[src/rtl/xframetrim.sv]
// xframetrim: keeps the leading N_KEEP samples of each head/tail-flagged
// input frame, regenerates head/tail flags on the trimmed frame and flags
// length and head-position errors. The rest of each frame is discarded.
//
// Optional build macro XFRAMETRIM_STAT_EN adds frame/error statistics
// counters (i_stat_clr, ov_frame_cnt, ov_err_cnt).
//
// Handshake: i_nd qualifies iv_data/i_head/i_tail for one cycle; there is no
// backpressure. o_dv qualifies ov_data/o_head/o_tail for exactly one cycle.
// Error pulses line up with the cycle the matching output appears (or would
// have appeared). All outputs are registered: one clock of latency.
//
// o_dbg_state exposes the FSM state (0=IDLE, 1=KEEP, 2=DISCARD).

module xframetrim #(
    parameter int BWID           = 16,
    parameter int N_FRAME_LENGTH = 1024,
    parameter int N_KEEP         = 256
) (
    input  logic            clk,
    input  logic            rst_n,
    input  logic [BWID-1:0] iv_data,
    input  logic            i_nd,
    input  logic            i_head,
    input  logic            i_tail,
    output logic [BWID-1:0] ov_data,
    output logic            o_dv,
    output logic            o_head,
    output logic            o_tail,
    output logic            o_err_len,
    output logic            o_err_head,
`ifdef XFRAMETRIM_STAT_EN
    input  logic            i_stat_clr,
    output logic [15:0]     ov_frame_cnt,
    output logic [15:0]     ov_err_cnt,
`endif
    output logic [1:0]      o_dbg_state
);

    // Counter holds the index of the next expected sample in the frame.
    localparam int CW = $clog2(N_FRAME_LENGTH) + 1;
    localparam logic [CW-1:0] KEEP_LAST  = CW'(N_KEEP - 1);
    localparam logic [CW-1:0] FRAME_LAST = CW'(N_FRAME_LENGTH - 1);
    localparam logic [CW-1:0] CNT_ONE    = CW'(1);
    localparam bit            KEEP_ONE   = (N_KEEP == 1);

    typedef enum logic [1:0] {
        IDLE    = 2'd0,
        KEEP    = 2'd1,
        DISCARD = 2'd2
    } state_t;

    state_t          state_q, state_d;
    logic [CW-1:0]   cnt_q, cnt_d;
    logic [BWID-1:0] data_q, data_d;
    logic            dv_q, dv_d;
    logic            head_q, head_d;
    logic            tail_q, tail_d;
    logic            err_len_q, err_len_d;
    logic            err_head_q, err_head_d;
    logic            state_legal;

    // Next-state and output decode; every output defaults to an idle pulse.
    always_comb begin
        state_d     = state_q;
        cnt_d       = cnt_q;
        data_d      = data_q;
        dv_d        = 1'b0;
        head_d      = 1'b0;
        tail_d      = 1'b0;
        err_len_d   = 1'b0;
        err_head_d  = 1'b0;
        state_legal = (state_q == IDLE) || (state_q == KEEP) || (state_q == DISCARD);

        if (!state_legal) begin
            // Corrupted encoding: recover to a clean idle state.
            state_d = IDLE;
            cnt_d   = '0;
        end else if (i_nd && i_head) begin
            // A head always opens a new trimmed frame, whatever state we are in.
            // Inside a frame it aborts the old one without emitting its tail.
            dv_d       = 1'b1;
            head_d     = 1'b1;
            data_d     = iv_data;
            cnt_d      = CNT_ONE;
            err_head_d = (state_q != IDLE);
            if (KEEP_ONE) begin
                tail_d  = 1'b1;
                state_d = DISCARD;
            end else begin
                state_d = KEEP;
            end
            if (i_tail) begin
                // One-sample frame: already finished, and certainly too short.
                err_len_d = 1'b1;
                state_d   = IDLE;
                cnt_d     = '0;
            end
        end else if (i_nd) begin
            case (state_q)
                KEEP: begin
                    dv_d   = 1'b1;
                    data_d = iv_data;
                    cnt_d  = cnt_q + CNT_ONE;
                    if (i_tail) begin
                        // Early tail: close the trimmed frame here.
                        tail_d    = 1'b1;
                        err_len_d = 1'b1;
                        state_d   = IDLE;
                        cnt_d     = '0;
                    end else if (cnt_q == KEEP_LAST) begin
                        tail_d  = 1'b1;
                        state_d = DISCARD;
                    end
                end
                DISCARD: begin
                    cnt_d = cnt_q + CNT_ONE;
                    if (i_tail) begin
                        err_len_d = (cnt_q != FRAME_LAST);
                        state_d   = IDLE;
                        cnt_d     = '0;
                    end else if (cnt_q == FRAME_LAST) begin
                        // Tail missing at the expected position.
                        err_len_d = 1'b1;
                        state_d   = IDLE;
                        cnt_d     = '0;
                    end
                end
                default: begin
                    // IDLE: samples outside a frame are dropped.
                end
            endcase
        end
    end

    // State, counter and registered outputs.
    always_ff @(posedge clk or negedge rst_n) begin
        if (!rst_n) begin
            state_q    <= IDLE;
            cnt_q      <= '0;
            data_q     <= '0;
            dv_q       <= 1'b0;
            head_q     <= 1'b0;
            tail_q     <= 1'b0;
            err_len_q  <= 1'b0;
            err_head_q <= 1'b0;
        end else begin
            state_q    <= state_d;
            cnt_q      <= cnt_d;
            data_q     <= data_d;
            dv_q       <= dv_d;
            head_q     <= head_d;
            tail_q     <= tail_d;
            err_len_q  <= err_len_d;
            err_head_q <= err_head_d;
        end
    end

    assign ov_data     = data_q;
    assign o_dv        = dv_q;
    assign o_head      = head_q;
    assign o_tail      = tail_q;
    assign o_err_len   = err_len_q;
    assign o_err_head  = err_head_q;
    assign o_dbg_state = state_q;

`ifdef XFRAMETRIM_STAT_EN
    logic [15:0] frame_cnt_q, frame_cnt_d;
    logic [15:0] err_cnt_q, err_cnt_d;

    // Saturating statistics; a clear wins over a same-cycle increment.
    always_comb begin
        frame_cnt_d = frame_cnt_q;
        err_cnt_d   = err_cnt_q;
        if (i_stat_clr) begin
            frame_cnt_d = '0;
            err_cnt_d   = '0;
        end else begin
            if (tail_q && (frame_cnt_q != 16'hFFFF)) begin
                frame_cnt_d = frame_cnt_q + 16'd1;
            end
            if ((err_len_q || err_head_q) && (err_cnt_q != 16'hFFFF)) begin
                err_cnt_d = err_cnt_q + 16'd1;
            end
        end
    end

    // Statistics registers.
    always_ff @(posedge clk or negedge rst_n) begin
        if (!rst_n) begin
            frame_cnt_q <= '0;
            err_cnt_q   <= '0;
        end else begin
            frame_cnt_q <= frame_cnt_d;
            err_cnt_q   <= err_cnt_d;
        end
    end

    assign ov_frame_cnt = frame_cnt_q;
    assign ov_err_cnt   = err_cnt_q;
`endif

endmodule

[config.mk]
export PLATFORM = ihp-sg13g2
export DESIGN_NAME = xframetrim
export DESIGN_NICKNAME = d
export VERILOG_FILES = /design/src/rtl/xframetrim.sv
export SDC_FILE = /design/constraint.sdc
export NUM_CORES = 1
export LEC_CHECK = 0
export ABC_AREA = 1
export BUFFER_PORTS_ARGS = -buffer_cell sg13g2_buf_2
export CORE_MARGIN = 20
export CORE_UTILIZATION = 35
export CTS_BUF_LIST = sg13g2_buf_4 sg13g2_buf_8
export CTS_CLUSTER_SIZE = 5
export DETAILED_ROUTE_END_ITERATION = 16
export GPL_TIMING_DRIVEN = 0
export SLEW_MARGIN = 20
export SYNTH_ARGS = -nofsm -noshare
export SYNTH_HDL_FRONTEND = slang
export SYNTH_SLANG_ARGS = --single-unit
[constraint.sdc]
create_clock -name clk -period 2.3 [get_ports clk]
set_clock_uncertainty 0.15 [all_clocks]
set_input_delay 0.23 -clock clk [delete_from_list [all_inputs] [get_ports clk]]
set_output_delay 0.23 -clock clk [all_outputs]
set_load 0.05 [all_outputs]
# Word level (Yosys, flattened, before mapping)
# Cells that the tools add are included.
dict set report totals {
  register_bits 34
  in_bits 21
  output_inout_bits 23
}
dict set report classes {
  n_addsub 1
  n_eq_ne 9
  muxes 41
  n_reduce_logical 10
}
# operator count
set ops {}
lappend ops {{$mux W11} 6}
lappend ops {{$mux W16} 3}
lappend ops {{$mux W1} 22}
lappend ops {{$pmux W11 S2} 1}
lappend ops {{$mux W2} 7}
lappend ops {{$add A11 B1 Y11 const B} 1}
lappend ops {{$eq A11 B10 Y1 const B} 1}
lappend ops {{$eq A11 B8 Y1 const B} 1}
lappend ops {{$ne A11 B10 Y1 const B} 1}
lappend ops {{$ne A5 B3 Y1 const B} 2}
lappend ops {{$reduce_bool A2 Y1} 3}
lappend ops {{$ne A4 B1 Y1 const B} 1}
lappend ops {{$pmux W2 S2} 1}
lappend ops {{$reduce_and A4 Y1} 1}
lappend ops {{$ne A3 B2 Y1 const B} 1}
lappend ops {{$reduce_and A3 Y1} 1}
lappend ops {{$eq A2 B1 Y1 const B} 1}
lappend ops {{$eq A2 B2 Y1 const B} 1}
lappend ops {{$logic_not A2 Y1} 1}
lappend ops {{$logic_or A1 B1 Y1} 2}
lappend ops {{$pmux W1 S2} 1}
lappend ops {{$reduce_and A2 Y1} 1}
lappend ops {{$logic_and A1 B1 Y1} 1}

# Depth between registers and ports, before layout
# Gate-level depths: netlist of run 1.
dict set report depth {
  word_depth 7
  mapped_depth 9
}

# Worst setup path after synthesis of run 1
# OpenSTA, ideal clock, no wires.
dict set report synth_path {
  path_type {register -> register}
  startpoint {register state_q[0], in the netlist o_dbg_state[0]}
  endpoint {register cnt_q[6]}
  setup_time_ns 0.125
  t_arrival_ns 0.952
  required_ns 2.025
  slack_ns 1.073
  path_stages_with_launch 9
  path_buffers 1
  synth_period_minus_slack_ns 1.227
  cell_sequence {dfrbpq_1 > nand2_2 > nand2_2 > a21oi_2 > buf_8 > nor2_2 > and2_2 > nor2_2 > nor3_2}
}
dict set report synth_via {
  elab_chain_len 5
  elab_cells_between_ends 12
  cone_classes {eq/ne: 4; mux: 4; reduce/logical: 4}
}
# item line_no
set synth_lines {}
lappend synth_lines {{from (decl)} 53} ;# state_t state_q, state_d;
lappend synth_lines {{from (signal assigned)} 148} ;# state_q <= state_d;
lappend synth_lines {{$eq A2 B2 Y1, or another cell as far along} {73, 100}}
lappend synth_lines {{$pmux W11 S2 or $logic_or A1 B1 Y1 (tied branches)} {100, 73}}
lappend synth_lines {{$mux W11 or $logic_or A1 B1 Y1 (tied branches)} {99, 73}}
lappend synth_lines {{$mux W11, or another cell as far along} 79} ;# end else if (i_nd && i_head) begin
lappend synth_lines {{$mux W11 or $reduce_and A2 Y1 (tied branches)} --}
lappend synth_lines {{to (signal assigned)} 149} ;# cnt_q <= cnt_d;
lappend synth_lines {{to (decl)} 54} ;# logic [CW-1:0] cnt_q, cnt_d;
# Parallel ways exist; a longest one is shown, timed or not. The select of a mux whose other input is x is not followed.
# A chain may end at the register's enable or synchronous reset.

# Worst setup path after layout of run 1
dict set report layout_path {
  startpoint {register state_q[0], in the netlist o_dbg_state[0]}
  endpoint {register data_q[1], in the netlist ov_data[1]}
}
dict set report layout_via {
  elab_chain_len 4
  elab_cells_between_ends 7
  cone_classes {eq/ne: 2; reduce/logical: 5}
}
# item line_no
set layout_lines {}
lappend layout_lines {{$eq A2 B1 Y1 or $logic_not A2 Y1 (tied branches)} {73, 100}}
lappend layout_lines {{$logic_or A1 B1 Y1 (2 in a row)} 73} ;# state_legal = (state_q == IDLE) || (state_q == KEEP) || (state_q == DISCARD);
lappend layout_lines {{$reduce_and A3 Y1 (no line) *} --}
lappend layout_lines {{to (signal assigned)} 150} ;# data_q <= data_d;
lappend layout_lines {{to (decl)} 55} ;# logic [BWID-1:0] data_q, data_d;
# Every way passes the cells marked *; elsewhere a longest branch is shown, timed or not.

==> results.sh, run 1 <==
export IMPL_min_path_type="input pin to register"
export IMPL_grt_max_degree=9
export IMPL_die_w_um=130
export IMPL_slew_headroom=0.906
export IMPL_avgSynthCellArea_um2=20.0
export IMPL_p_leak_nw=292
export IMPL_syn_nets=163
export IMPL_setup_tns_ps=0
export IMPL_route_detailed_drc=0
export IMPL_rrSetupSlack_ps=910
export IMPL_holdPathEnd="o_tail$_DFF_PN0_"
export IMPL_track_usage=0.0414
export IMPL_slowest_delay_ps=250
export IMPL_whs_path_depth=2
export IMPL_cap_violations=0
export IMPL_cts_buffers=9
export IMPL_drv_fanout=0
export IMPL_cts_sinks=34
export IMPL_die_height_um=130
export IMPL_crit_path_max_fanout=8
export IMPL_io_pins=44
export IMPL_yosysSeqAreaShare=0.585
export IMPL_taps=0
export IMPL_dr_pass1_iters=4
export IMPL_worst_setup_path_start_kind="register"
export IMPL_cp_num_buf_inv=4
export IMPL_holdWs_ps=14.6
export IMPL_yosysTopAreaCell="dfrbpq_1"
export IMPL_gr_total_overflow=0
export IMPL_rsz0062_at_grt="no"
export IMPL_cts_resized=0
export IMPL_synth_area_um2=2840
export IMPL_vdd_drop_max_uv=3160
export IMPL_clockBufferDepth=2
export IMPL_initial_core_util=0.365
export IMPL_reg2reg_to="ov_data[1]$_DFFE_PN0P_"
export IMPL_clk_pin_slew_ps=40
export IMPL_cp_cell_sequence="inv_2, nor2_2, nand2_1, nand2_2, buf_8, buf_16, buf_1, mux2_1"
export IMPL_io_buffer_count=43
export IMPL_holdBufCountCts=0
export IMPL_cts_root_buf="buf_4"
export IMPL_grt_first_pass_wirelength_um=7670
export IMPL_synth_top_cell_area_share=0.585
export IMPL_gp_congestion=0.520
export IMPL_cts_tree="built"
export IMPL_dieArea_um2=16900
export IMPL_worst_r2r_path_depth=8
export IMPL_grt_pass1_vias=1203
export IMPL_ys_types=22
export IMPL_finalMaxSlewViolations=0
export IMPL_ant_nets=0
export IMPL_max_freq_mhz=721
export IMPL_fin_crit_sh=0.603
export IMPL_critPathKind="register to register"
export IMPL_crit_family="buffers and inverters"
export IMPL_period_needed_ps=1390
export IMPL_fin_nets=224
export IMPL_area_growth_pct=21.2
export IMPL_r2r_start="o_dbg_state[0]$_DFFE_PN0P_"
export IMPL_layout_drive_gt1_share=0.396
export IMPL_setup_violations=0
export IMPL_yosys_warnings=1
export IMPL_wl_per_cell_um=23.6
export IMPL_fin_util=0.442
export IMPL_pwr_density_cell_nw_per_um2=566
export IMPL_synthCells=142
export IMPL_hold_violations=0
export IMPL_rows=23
export IMPL_required_ps=2250
export IMPL_hpwlAfterDp_um=3870
export IMPL_crit_path_top_delay_cell="dfrbpq_1"
export IMPL_post_cts_setup_buffers=0
export IMPL_worst_slew_pin_transition_ps=236
export IMPL_synthTopCellsByArea="dfrbpq_1 (59%), mux2_1 (10%), nor2_1 (3.8%)"
export IMPL_wl_um=4880
export IMPL_ys_seq_elements=34
export IMPL_clk_latency_ps=220
export IMPL_antenna_found_initial=0
export IMPL_diodes=0
export IMPL_status="finished, final reports clean"
export IMPL_cp_arrival_ps=1340
export IMPL_dr_first_iter_drc_count=57
export IMPL_core_area_um2=7800
export IMPL_n_fill_cell=467
export IMPL_avgViaCountPerCell=5.39
export IMPL_htreeDepth=3
export IMPL_hp_start="i_head"
export IMPL_end_kind="register"
export IMPL_vias=1115
[synth_stat cells (all sizes together)]
cell type	count
nand4	2
buf	3
inv	10
nand3	3
a22oi	1
mux2	16
a21oi	5
and2	4
o21ai	2
nor3	14
nor2	22
nand2	22
dfrbpq	34
nor2b	4
[state kept, by name, indices dropped and copies added (netlist names)]
signal       cells
ov_data         16
o_err_head       1
o_head           1
o_dv             1
o_tail           1
cnt_q           11
o_dbg_state      2
o_err_len        1
[worst max-delay path by stage]
stage / startpoint / endpoint / slack (ps) / cells after the start
2_1_floorplan: o_dbg_state[0]$_DFFE_PN0P_ / cnt_q[6]$_DFFE_PN0P_ / 1070 / 8
3_3_place_gp: i_nd / o_dbg_state[1]$_DFFE_PN0P_ / 1100 / 9
3_5_place_dp: i_nd / ov_data[1]$_DFFE_PN0P_ / 860 / 9
4_1_cts: o_dbg_state[0]$_DFFE_PN0P_ / ov_data[1]$_DFFE_PN0P_ / 880 / 8
5_1_grt: o_dbg_state[0]$_DFFE_PN0P_ / ov_data[1]$_DFFE_PN0P_ / 800 / 8
6_report: o_dbg_state[0]$_DFFE_PN0P_ / ov_data[1]$_DFFE_PN0P_ / 910 / 8
[metal layers]
metal | vias to the layer above | wire, µm | share of wire | global-route usage
Metal1 | 625 | - | - | -
Metal3 | 4 | 2070 | 0.42 | 0.0632
Metal4 | 0 | 20 | 0.0041 | 0
Metal5 | - | 0 | 0 | 0
Metal2 | 486 | 2790 | 0.57 | 0.109
[report_power, final]
part | total (mW) | internal [mW] | switching (mW)
clock | 0.292 | 0.151 | 0.141
sequential | 1.07 | 1.01 | 0.0574
combinational | 0.594 | 0.215 | 0.378
total | 1.95 | 1.38 | 0.577
[logic make-up (layout without fill, tap and decap cells)]
logic type,after synthesis,after routing,synth area share
buffers and inverters,13,78,0.0548
AND/OR/NAND/NOR,71,71,0.230
flip-flops,34,34,0.585
multiplexers,16,16,0.102
AO/OA/AOI/OAI,8,8,0.0280
[cell type report]
| cell class | count | area (µm²) | area share |
|---|---|---|---|
| Sequential cell | 34 | 1670 | 0.483 |
| Multi-Input combinational cell | 95 | 1020 | 0.297 |
| Clock inverter | 6 | 32.7 | 0.00947 |
| Timing Repair Buffer | 50 | 441 | 0.128 |
| Buffer | 3 | 92.5 | 0.0268 |
| Inverter | 10 | 63.5 | 0.0184 |
| Clock buffer | 9 | 131 | 0.0379 |
[cells in the final DEF (no fill, tap or decap)]
| cell type | Yosys | routed |
|---|---|---|
| nor2b_1 | 3 | 3 |
| nor3_2 | 3 | 3 |
| a22oi_1 | 1 | 1 |
| nor2_2 | 7 | 7 |
| and2_1 | 3 | 3 |
| nor2b_2 | 1 | 1 |
| a21oi_1 | 4 | 4 |
| nand4_1 | 2 | 2 |
| buf_4 | 0 | 9 |
| buf_16 | 1 | 1 |
| buf_1 | 0 | 7 |
| and2_2 | 1 | 1 |
| inv_2 | 5 | 5 |
| inv_1 | 5 | 11 |
| nor2_1 | 15 | 15 |
| o21ai_1 | 2 | 2 |
| nand2_1 | 13 | 13 |
| buf_2 | 0 | 43 |
| nor3_1 | 11 | 11 |
| nand2_2 | 9 | 9 |
| a21oi_2 | 1 | 1 |
| dfrbpq_1 | 34 | 34 |
| nand3_1 | 3 | 3 |
| buf_8 | 2 | 2 |
| mux2_1 | 16 | 16 |
[per-stage QoR]
step	area, µm²	worst slack (ps)	cells	power, mW
floorplan	2840	1070	142	1.50
global route	3450	803	207	2.04
finish	3450	913	207	1.95
global placement	3240	1100	185	1.66
detailed placement	3290	864	192	1.68
CTS	3450	884	207	1.97
Note: power is estimated with default switching activity, not from simulation.
==> run 2: changes to the inputs <==
clock period = 1.2 ns   (was 2.3 ns; I/O delays follow)
==> run 2 against run 1 <==
Compared with the run above: sequential power increased by 91%; register-to-register slack worse by 870 ps; critical endpoint is now o_err_len$_DFF_PN0_; utilization grew 6.4 points; hold slack worse by 1.3 ps; first-iteration DRC count up 19%; power up 99%; largest power group unchanged; non-clock buffer count up 35; global-route usage grew 0.36 points; clock power grew 94%; clock-buffer cell count unchanged.
==> results.sh, run 2 (synthesis results as in run 1) <==
export IMPL_status="finished, final reports clean"
export IMPL_slowest_delay_ps=390
export IMPL_initial_core_util=0.365
export IMPL_io_pins=44
export IMPL_p_leak_nw=268
export IMPL_clk_latency_ps=220
export IMPL_drv_fanout=0
export IMPL_n_fill_cell=444
export IMPL_layout_common_cells="buf_2 (43), dfrbpq_1 (32), dlygate4sd3_1 (21), buf_1 (18), mux2_1 (16)"
export IMPL_route_detailed_drc=0
export IMPL_whs_path_depth=5
export IMPL_clk_pin_slew_ps=40
export IMPL_hpwlAfterDp_um=3880
export IMPL_placed_cells=193
export IMPL_dr_pass1_iters=4
export IMPL_wl_um=5500
export IMPL_drt_metal2_wl_um=3160
export IMPL_holdPathEnd="o_err_head$_DFF_PN0_"
export IMPL_cap_violations=0
export IMPL_area_growth_pct=38.8
export IMPL_die_w_um=130
export IMPL_r2r_start="o_dbg_state[0]$_DFFE_PN0P_"
export IMPL_layout_drive_gt1_share=0.364
export IMPL_vias=1287
export IMPL_max_freq_mhz=867
export IMPL_grt_max_degree=9
export IMPL_rrSetupSlack_ps=50
export IMPL_clockBufferDepth=2
export IMPL_cts_sinks=34
export IMPL_largest_reg_flops=16
export IMPL_ant_nets=0
export IMPL_gr_total_overflow=0
export IMPL_dpl_cell_area_um2=3300
export IMPL_worst_setup_path_start_kind="register"
export IMPL_slew_headroom=0.899
export IMPL_wl_per_cell_um=22.7
export IMPL_htreeDepth=3
export IMPL_finalMaxSlewViolations=0
export IMPL_worst_r2r_path_depth=5
export IMPL_critPathKind="register to register"
export IMPL_grt_pass1_vias=1334
export IMPL_final_common_cell="buf_2"
export IMPL_core_area_um2=7800
export IMPL_diodes=0
export IMPL_final_cells=242
export IMPL_reg2reg_to="o_err_len$_DFF_PN0_"
export IMPL_metal3_length_um=2290
export IMPL_fin_area_um2=3950
export IMPL_hp_start="i_head"
export IMPL_setup_violations=0
export IMPL_min_path_type="input pin to register"
export IMPL_avgViaCountPerCell=5.32
export IMPL_antenna_found_initial=0
export IMPL_end_kind="register"
export IMPL_dr_first_iter_drc_count=68
export IMPL_io_buffer_count=43
export IMPL_hold_violations=0
export IMPL_gp_congestion=0.537
export IMPL_worst_slew_pin_transition_ps=253
export IMPL_pwr_density_cell_nw_per_um2=986
export IMPL_route_metal4_wl_um=46
export IMPL_setup_tns_ps=0
export IMPL_crit_path_top_delay_cell="dlygate4sd3_1"
export IMPL_period_needed_ps=1150
export IMPL_crit_family="buffers and inverters"
export IMPL_rows=23
export IMPL_crit_path_max_fanout=4
export IMPL_grt_first_pass_wirelength_um=8390
export IMPL_cp_cell_sequence="nand2_2, buf_1, nand2_1, dlygate4sd3_1, nor3_2"
export IMPL_required_ps=1140
export IMPL_die_height_um=130
export IMPL_cp_num_buf_inv=2
export IMPL_fin_nets=259
export IMPL_dieArea_um2=16900
export IMPL_cts_root_buf="buf_4"
export IMPL_fin_crit_sh=0.961
export IMPL_cts_buffers=9
export IMPL_cp_arrival_ps=1100
export IMPL_taps=0
export IMPL_track_usage=0.0450
export IMPL_vdd_drop_max_uv=5110
export IMPL_cts_tree="built"
## run 2: power breakdown
| group | total, mW | internal, mW | switching (mW) |
|---|---|---|---|
| sequential | 2.04 | 1.94 | 0.104 |
| clock | 0.567 | 0.289 | 0.277 |
| combinational | 1.28 | 0.519 | 0.763 |
## run 2: final cells by class
| type | count | area, µm² | area share |
|---|---|---|---|
| flip-flops and latches | 34 | 1670 | 0.423 |
| clock inverters | 6 | 32.7 | 0.00827 |
| clock buffers | 9 | 131 | 0.0331 |
| plain buffers | 3 | 92.5 | 0.0234 |
| inverters | 10 | 63.5 | 0.0161 |
| multi-input cells | 95 | 1030 | 0.262 |
| repair buffers | 85 | 925 | 0.234 |
## run 2: metrics by stage
stage | worst slack [ps] | power [mW] | util | hold slack (ps)
after floorplan | 89.0 | 2.88 | - | 28.6
after global placement | 91.8 | 3.19 | 0.415 | 132
after detailed placement | -138 | 3.22 | 0.422 | 127
after CTS | 24.2 | 3.87 | 0.494 | 3.66
after global routing | -3.65 | 4.05 | 0.506 | 12.7
final | 46.3 | 3.89 | 0.506 | 13.3
## run 2: how the worst max path moves through the flow
stage                                    start                    endpoint  slack, ps  cells after the start
CTS                 o_dbg_state[1]$_DFFE_PN0P_        cnt_q[6]$_DFFE_PN0P_         20                      9
finish              o_dbg_state[0]$_DFFE_PN0P_         o_err_len$_DFF_PN0_         50                      5
global placement    o_dbg_state[0]$_DFFE_PN0P_  o_dbg_state[1]$_DFFE_PN0P_         90                      8
global route        o_dbg_state[0]$_DFFE_PN0P_        cnt_q[6]$_DFFE_PN0P_         -4                      9
detailed placement  o_dbg_state[0]$_DFFE_PN0P_     ov_data[14]$_DFFE_PN0P_       -140                      8
floorplan           o_dbg_state[0]$_DFFE_PN0P_        cnt_q[6]$_DFFE_PN0P_         90                      8
## run 2: worst min-delay path, delay by kind of cell
family,cells,cell delay [ps]
AND/OR/NAND/NOR,3,120
buffers and inverters,2,110
## run 2: timing repair
item                                    in CTS  in global routing
pin swaps                                    1                  6
endpoints found under the hold margin       20                  0
endpoints found under the setup margin      15                 13
resized for setup                            4                  5
cloned                                       0                  0
hold buffers                                22                  0
setup buffers                                3                  9
## run 2: layer usage
metal	global-route usage	vias up	part of all wire
Metal1	-	693	-
Metal2	0.121	580	0.57
Metal3	0.0661	14	0.42
Metal4	0.000831	0	0.0084
Metal5	0	-	0
==> run 3: changes to the inputs <==
clock period = 1.3 ns   (was 1.2 ns; I/O delays follow)
==> run 3 against run 2 <==
Compared with the run above: routed wire length decreased by 2.4%; power is 9.3% lower; via count is 6.8% lower; clock power down 8.5%; critical path type unchanged; sequential power is 7% lower; register-to-register slack better by 20 ps; largest cell class unchanged; sequential share of layout area up 1.4 points; highest routed layer unchanged; sequential cell count stayed put; setup slack gained 21 ps; first-iteration DRC count down 8.8%; global-route usage increased by 0.065 points; die area did not move.
==> results.sh, run 3 (synthesis results as in run 1) <==
export IMPL_cp_arrival_ps=1180
export IMPL_htreeDepth=3
export IMPL_metal3_length_um=2140
export IMPL_dpl_cell_area_um2=3290
export IMPL_cts_buffers=9
export IMPL_setup_violations=0
export IMPL_cts_root_buf="buf_4"
export IMPL_core_area_um2=7800
export IMPL_metal4_usage=0
export IMPL_rsz0062_at_grt="no"
export IMPL_n_fill_cell=442
export IMPL_area_growth_pct=34.4
export IMPL_pre_cts_slack_ps=-93.7
export IMPL_worst_r2r_path_depth=9
export IMPL_cts_sinks=34
export IMPL_grt_max_degree=9
export IMPL_io_pins=44
export IMPL_reg2reg_to="cnt_q[6]$_DFFE_PN0P_"
export IMPL_finalMaxSlewViolations=0
export IMPL_worstSetupEndpoint="cnt_q[6]$_DFFE_PN0P_"
export IMPL_gr_total_overflow=0
export IMPL_metal3_usage=0.0652
export IMPL_grt_first_pass_wirelength_um=8430
export IMPL_final_common_cell="buf_2"
export IMPL_worst_setup_path_start_kind="register"
export IMPL_r2r_start="o_dbg_state[0]$_DFFE_PN0P_"
export IMPL_track_usage=0.0457
export IMPL_required_ps=1240
export IMPL_drv_fanout=0
export IMPL_hold_violations=0
export IMPL_rrSetupSlack_ps=70
export IMPL_p_leak_nw=277
export IMPL_metal2_usage=0.126
export IMPL_worst_slew_pin_transition_ps=236
export IMPL_vdd_drop_max_uv=5970
export IMPL_pwr_density_cell_nw_per_um2=923
export IMPL_setup_ws_ps=67.3
export IMPL_io_buffer_count=43
export IMPL_dieArea_um2=16900
export IMPL_clockBufferDepth=2
export IMPL_rows=23
export IMPL_total_power_mw=3.53
export IMPL_die_w_um=130
export IMPL_crit_path_max_fanout=8
export IMPL_slew_headroom=0.906
export IMPL_gp_congestion=0.520
export IMPL_wl_um=5370
export IMPL_clk_pin_slew_ps=40
export IMPL_hpwlAfterDp_um=3870
export IMPL_fin_crit_sh=0.948
export IMPL_diodes=0
export IMPL_grt_pass1_vias=1289
export IMPL_cts_tree="built"
export IMPL_antenna_found_initial=0
export IMPL_status="finished, final reports clean"
export IMPL_fin_nets=246
export IMPL_largest_reg_flops=16
export IMPL_busiest_layer="Metal2"
export IMPL_die_height_um=130
export IMPL_critPathKind="register to register"
export IMPL_min_path_type="input pin to register"
export IMPL_critical_path_startpoint="o_dbg_state[0]$_DFFE_PN0P_"
export IMPL_route_metal4_wl_um=21
export IMPL_setup_tns_ps=0
export IMPL_vias=1199
export IMPL_end_kind="register"
export IMPL_avgViaCountPerCell=5.24
export IMPL_layout_drive_gt1_share=0.380
export IMPL_dr_first_iter_drc_count=62
export IMPL_drt_metal2_wl_um=3200
export IMPL_layout_common_cells="buf_2 (44), dfrbpq_1 (32), dlygate4sd3_1 (22), mux2_1 (16), nor2_1 (15)"
export IMPL_period_needed_ps=1230
export IMPL_taps=0
export IMPL_max_freq_mhz=811
export IMPL_dr_pass1_iters=4
export IMPL_route_detailed_drc=0
export IMPL_fin_area_um2=3820
export IMPL_wl_per_cell_um=23.4
export IMPL_ant_nets=0
export IMPL_initial_core_util=0.365
export IMPL_clk_latency_ps=220
export IMPL_cap_violations=0
run 3: critical path, stage by stage, from the launching register on:
cell      delay (ps)
dfrbpq_2         220
nand2_2          100
nand2_2           60
a21oi_2           60
buf_8            100
buf_2            120
nor2_2            80
and2_2           130
nor2_2            40
nor3_2            60
run 3: worst min-delay path by stage:
stage                       from              endpoint  slack [ps]  cells after the start
after floorplan           i_head      o_tail$_DFF_PN0_          40                      1
after global placement    i_head      o_tail$_DFF_PN0_         140                      2
after detailed placement  i_head      o_tail$_DFF_PN0_         140                      2
after CTS                 i_head   o_err_len$_DFF_PN0_          20                      4
after global routing      i_head  o_err_head$_DFF_PN0_          30                      5
final                     i_head  o_err_head$_DFF_PN0_          30                      5
run 3: layout make-up:
type                            count  area [µm²]  share of cell area
Buffer                              3        92.5              0.0242
Clock buffer                        9         131              0.0342
Clock inverter                      6        32.7             0.00854
Inverter                           10        63.5              0.0166
Multi-Input combinational cell     95        1030               0.269
Sequential cell                    34        1670               0.436
Timing Repair Buffer               72         809               0.212
run 3: metrics by stage:
| stage | hold WS, ps | std cells | util |
|---|---|---|---|
| after global routing | 34.5 | 229 | 0.490 |
| after floorplan | 38.6 | 142 | - |
| after global placement | 136 | 185 | 0.415 |
| after CTS | 21.3 | 229 | 0.489 |
| final | 34.7 | 229 | 0.490 |
| after detailed placement | 136 | 192 | 0.421 |
run 3: power breakdown:
part,switching (mW),internal [mW],total [mW]
Sequential,0.105,1.79,1.90
Clock,0.252,0.267,0.519
Combinational,0.685,0.430,1.12
run 3: layer usage:
| layer | vias up | part of all wire |
|---|---|---|
| Metal1 | 668 | - |
| Metal2 | 525 | 0.60 |
| Metal3 | 6 | 0.40 |
| Metal4 | 0 | 0.0039 |
| Metal5 | - | 0 |
run 3: what timing repair did:
| item | 4_1_cts | 5_1_grt |
|---|---|---|
| resized for setup | 3 | 3 |
| hold buffers | 22 | 0 |
| pin swaps | 0 | 0 |
| endpoints found under the hold margin | 20 | 0 |
| setup buffers | 0 | 0 |
| endpoints found under the setup margin | 9 | 12 |
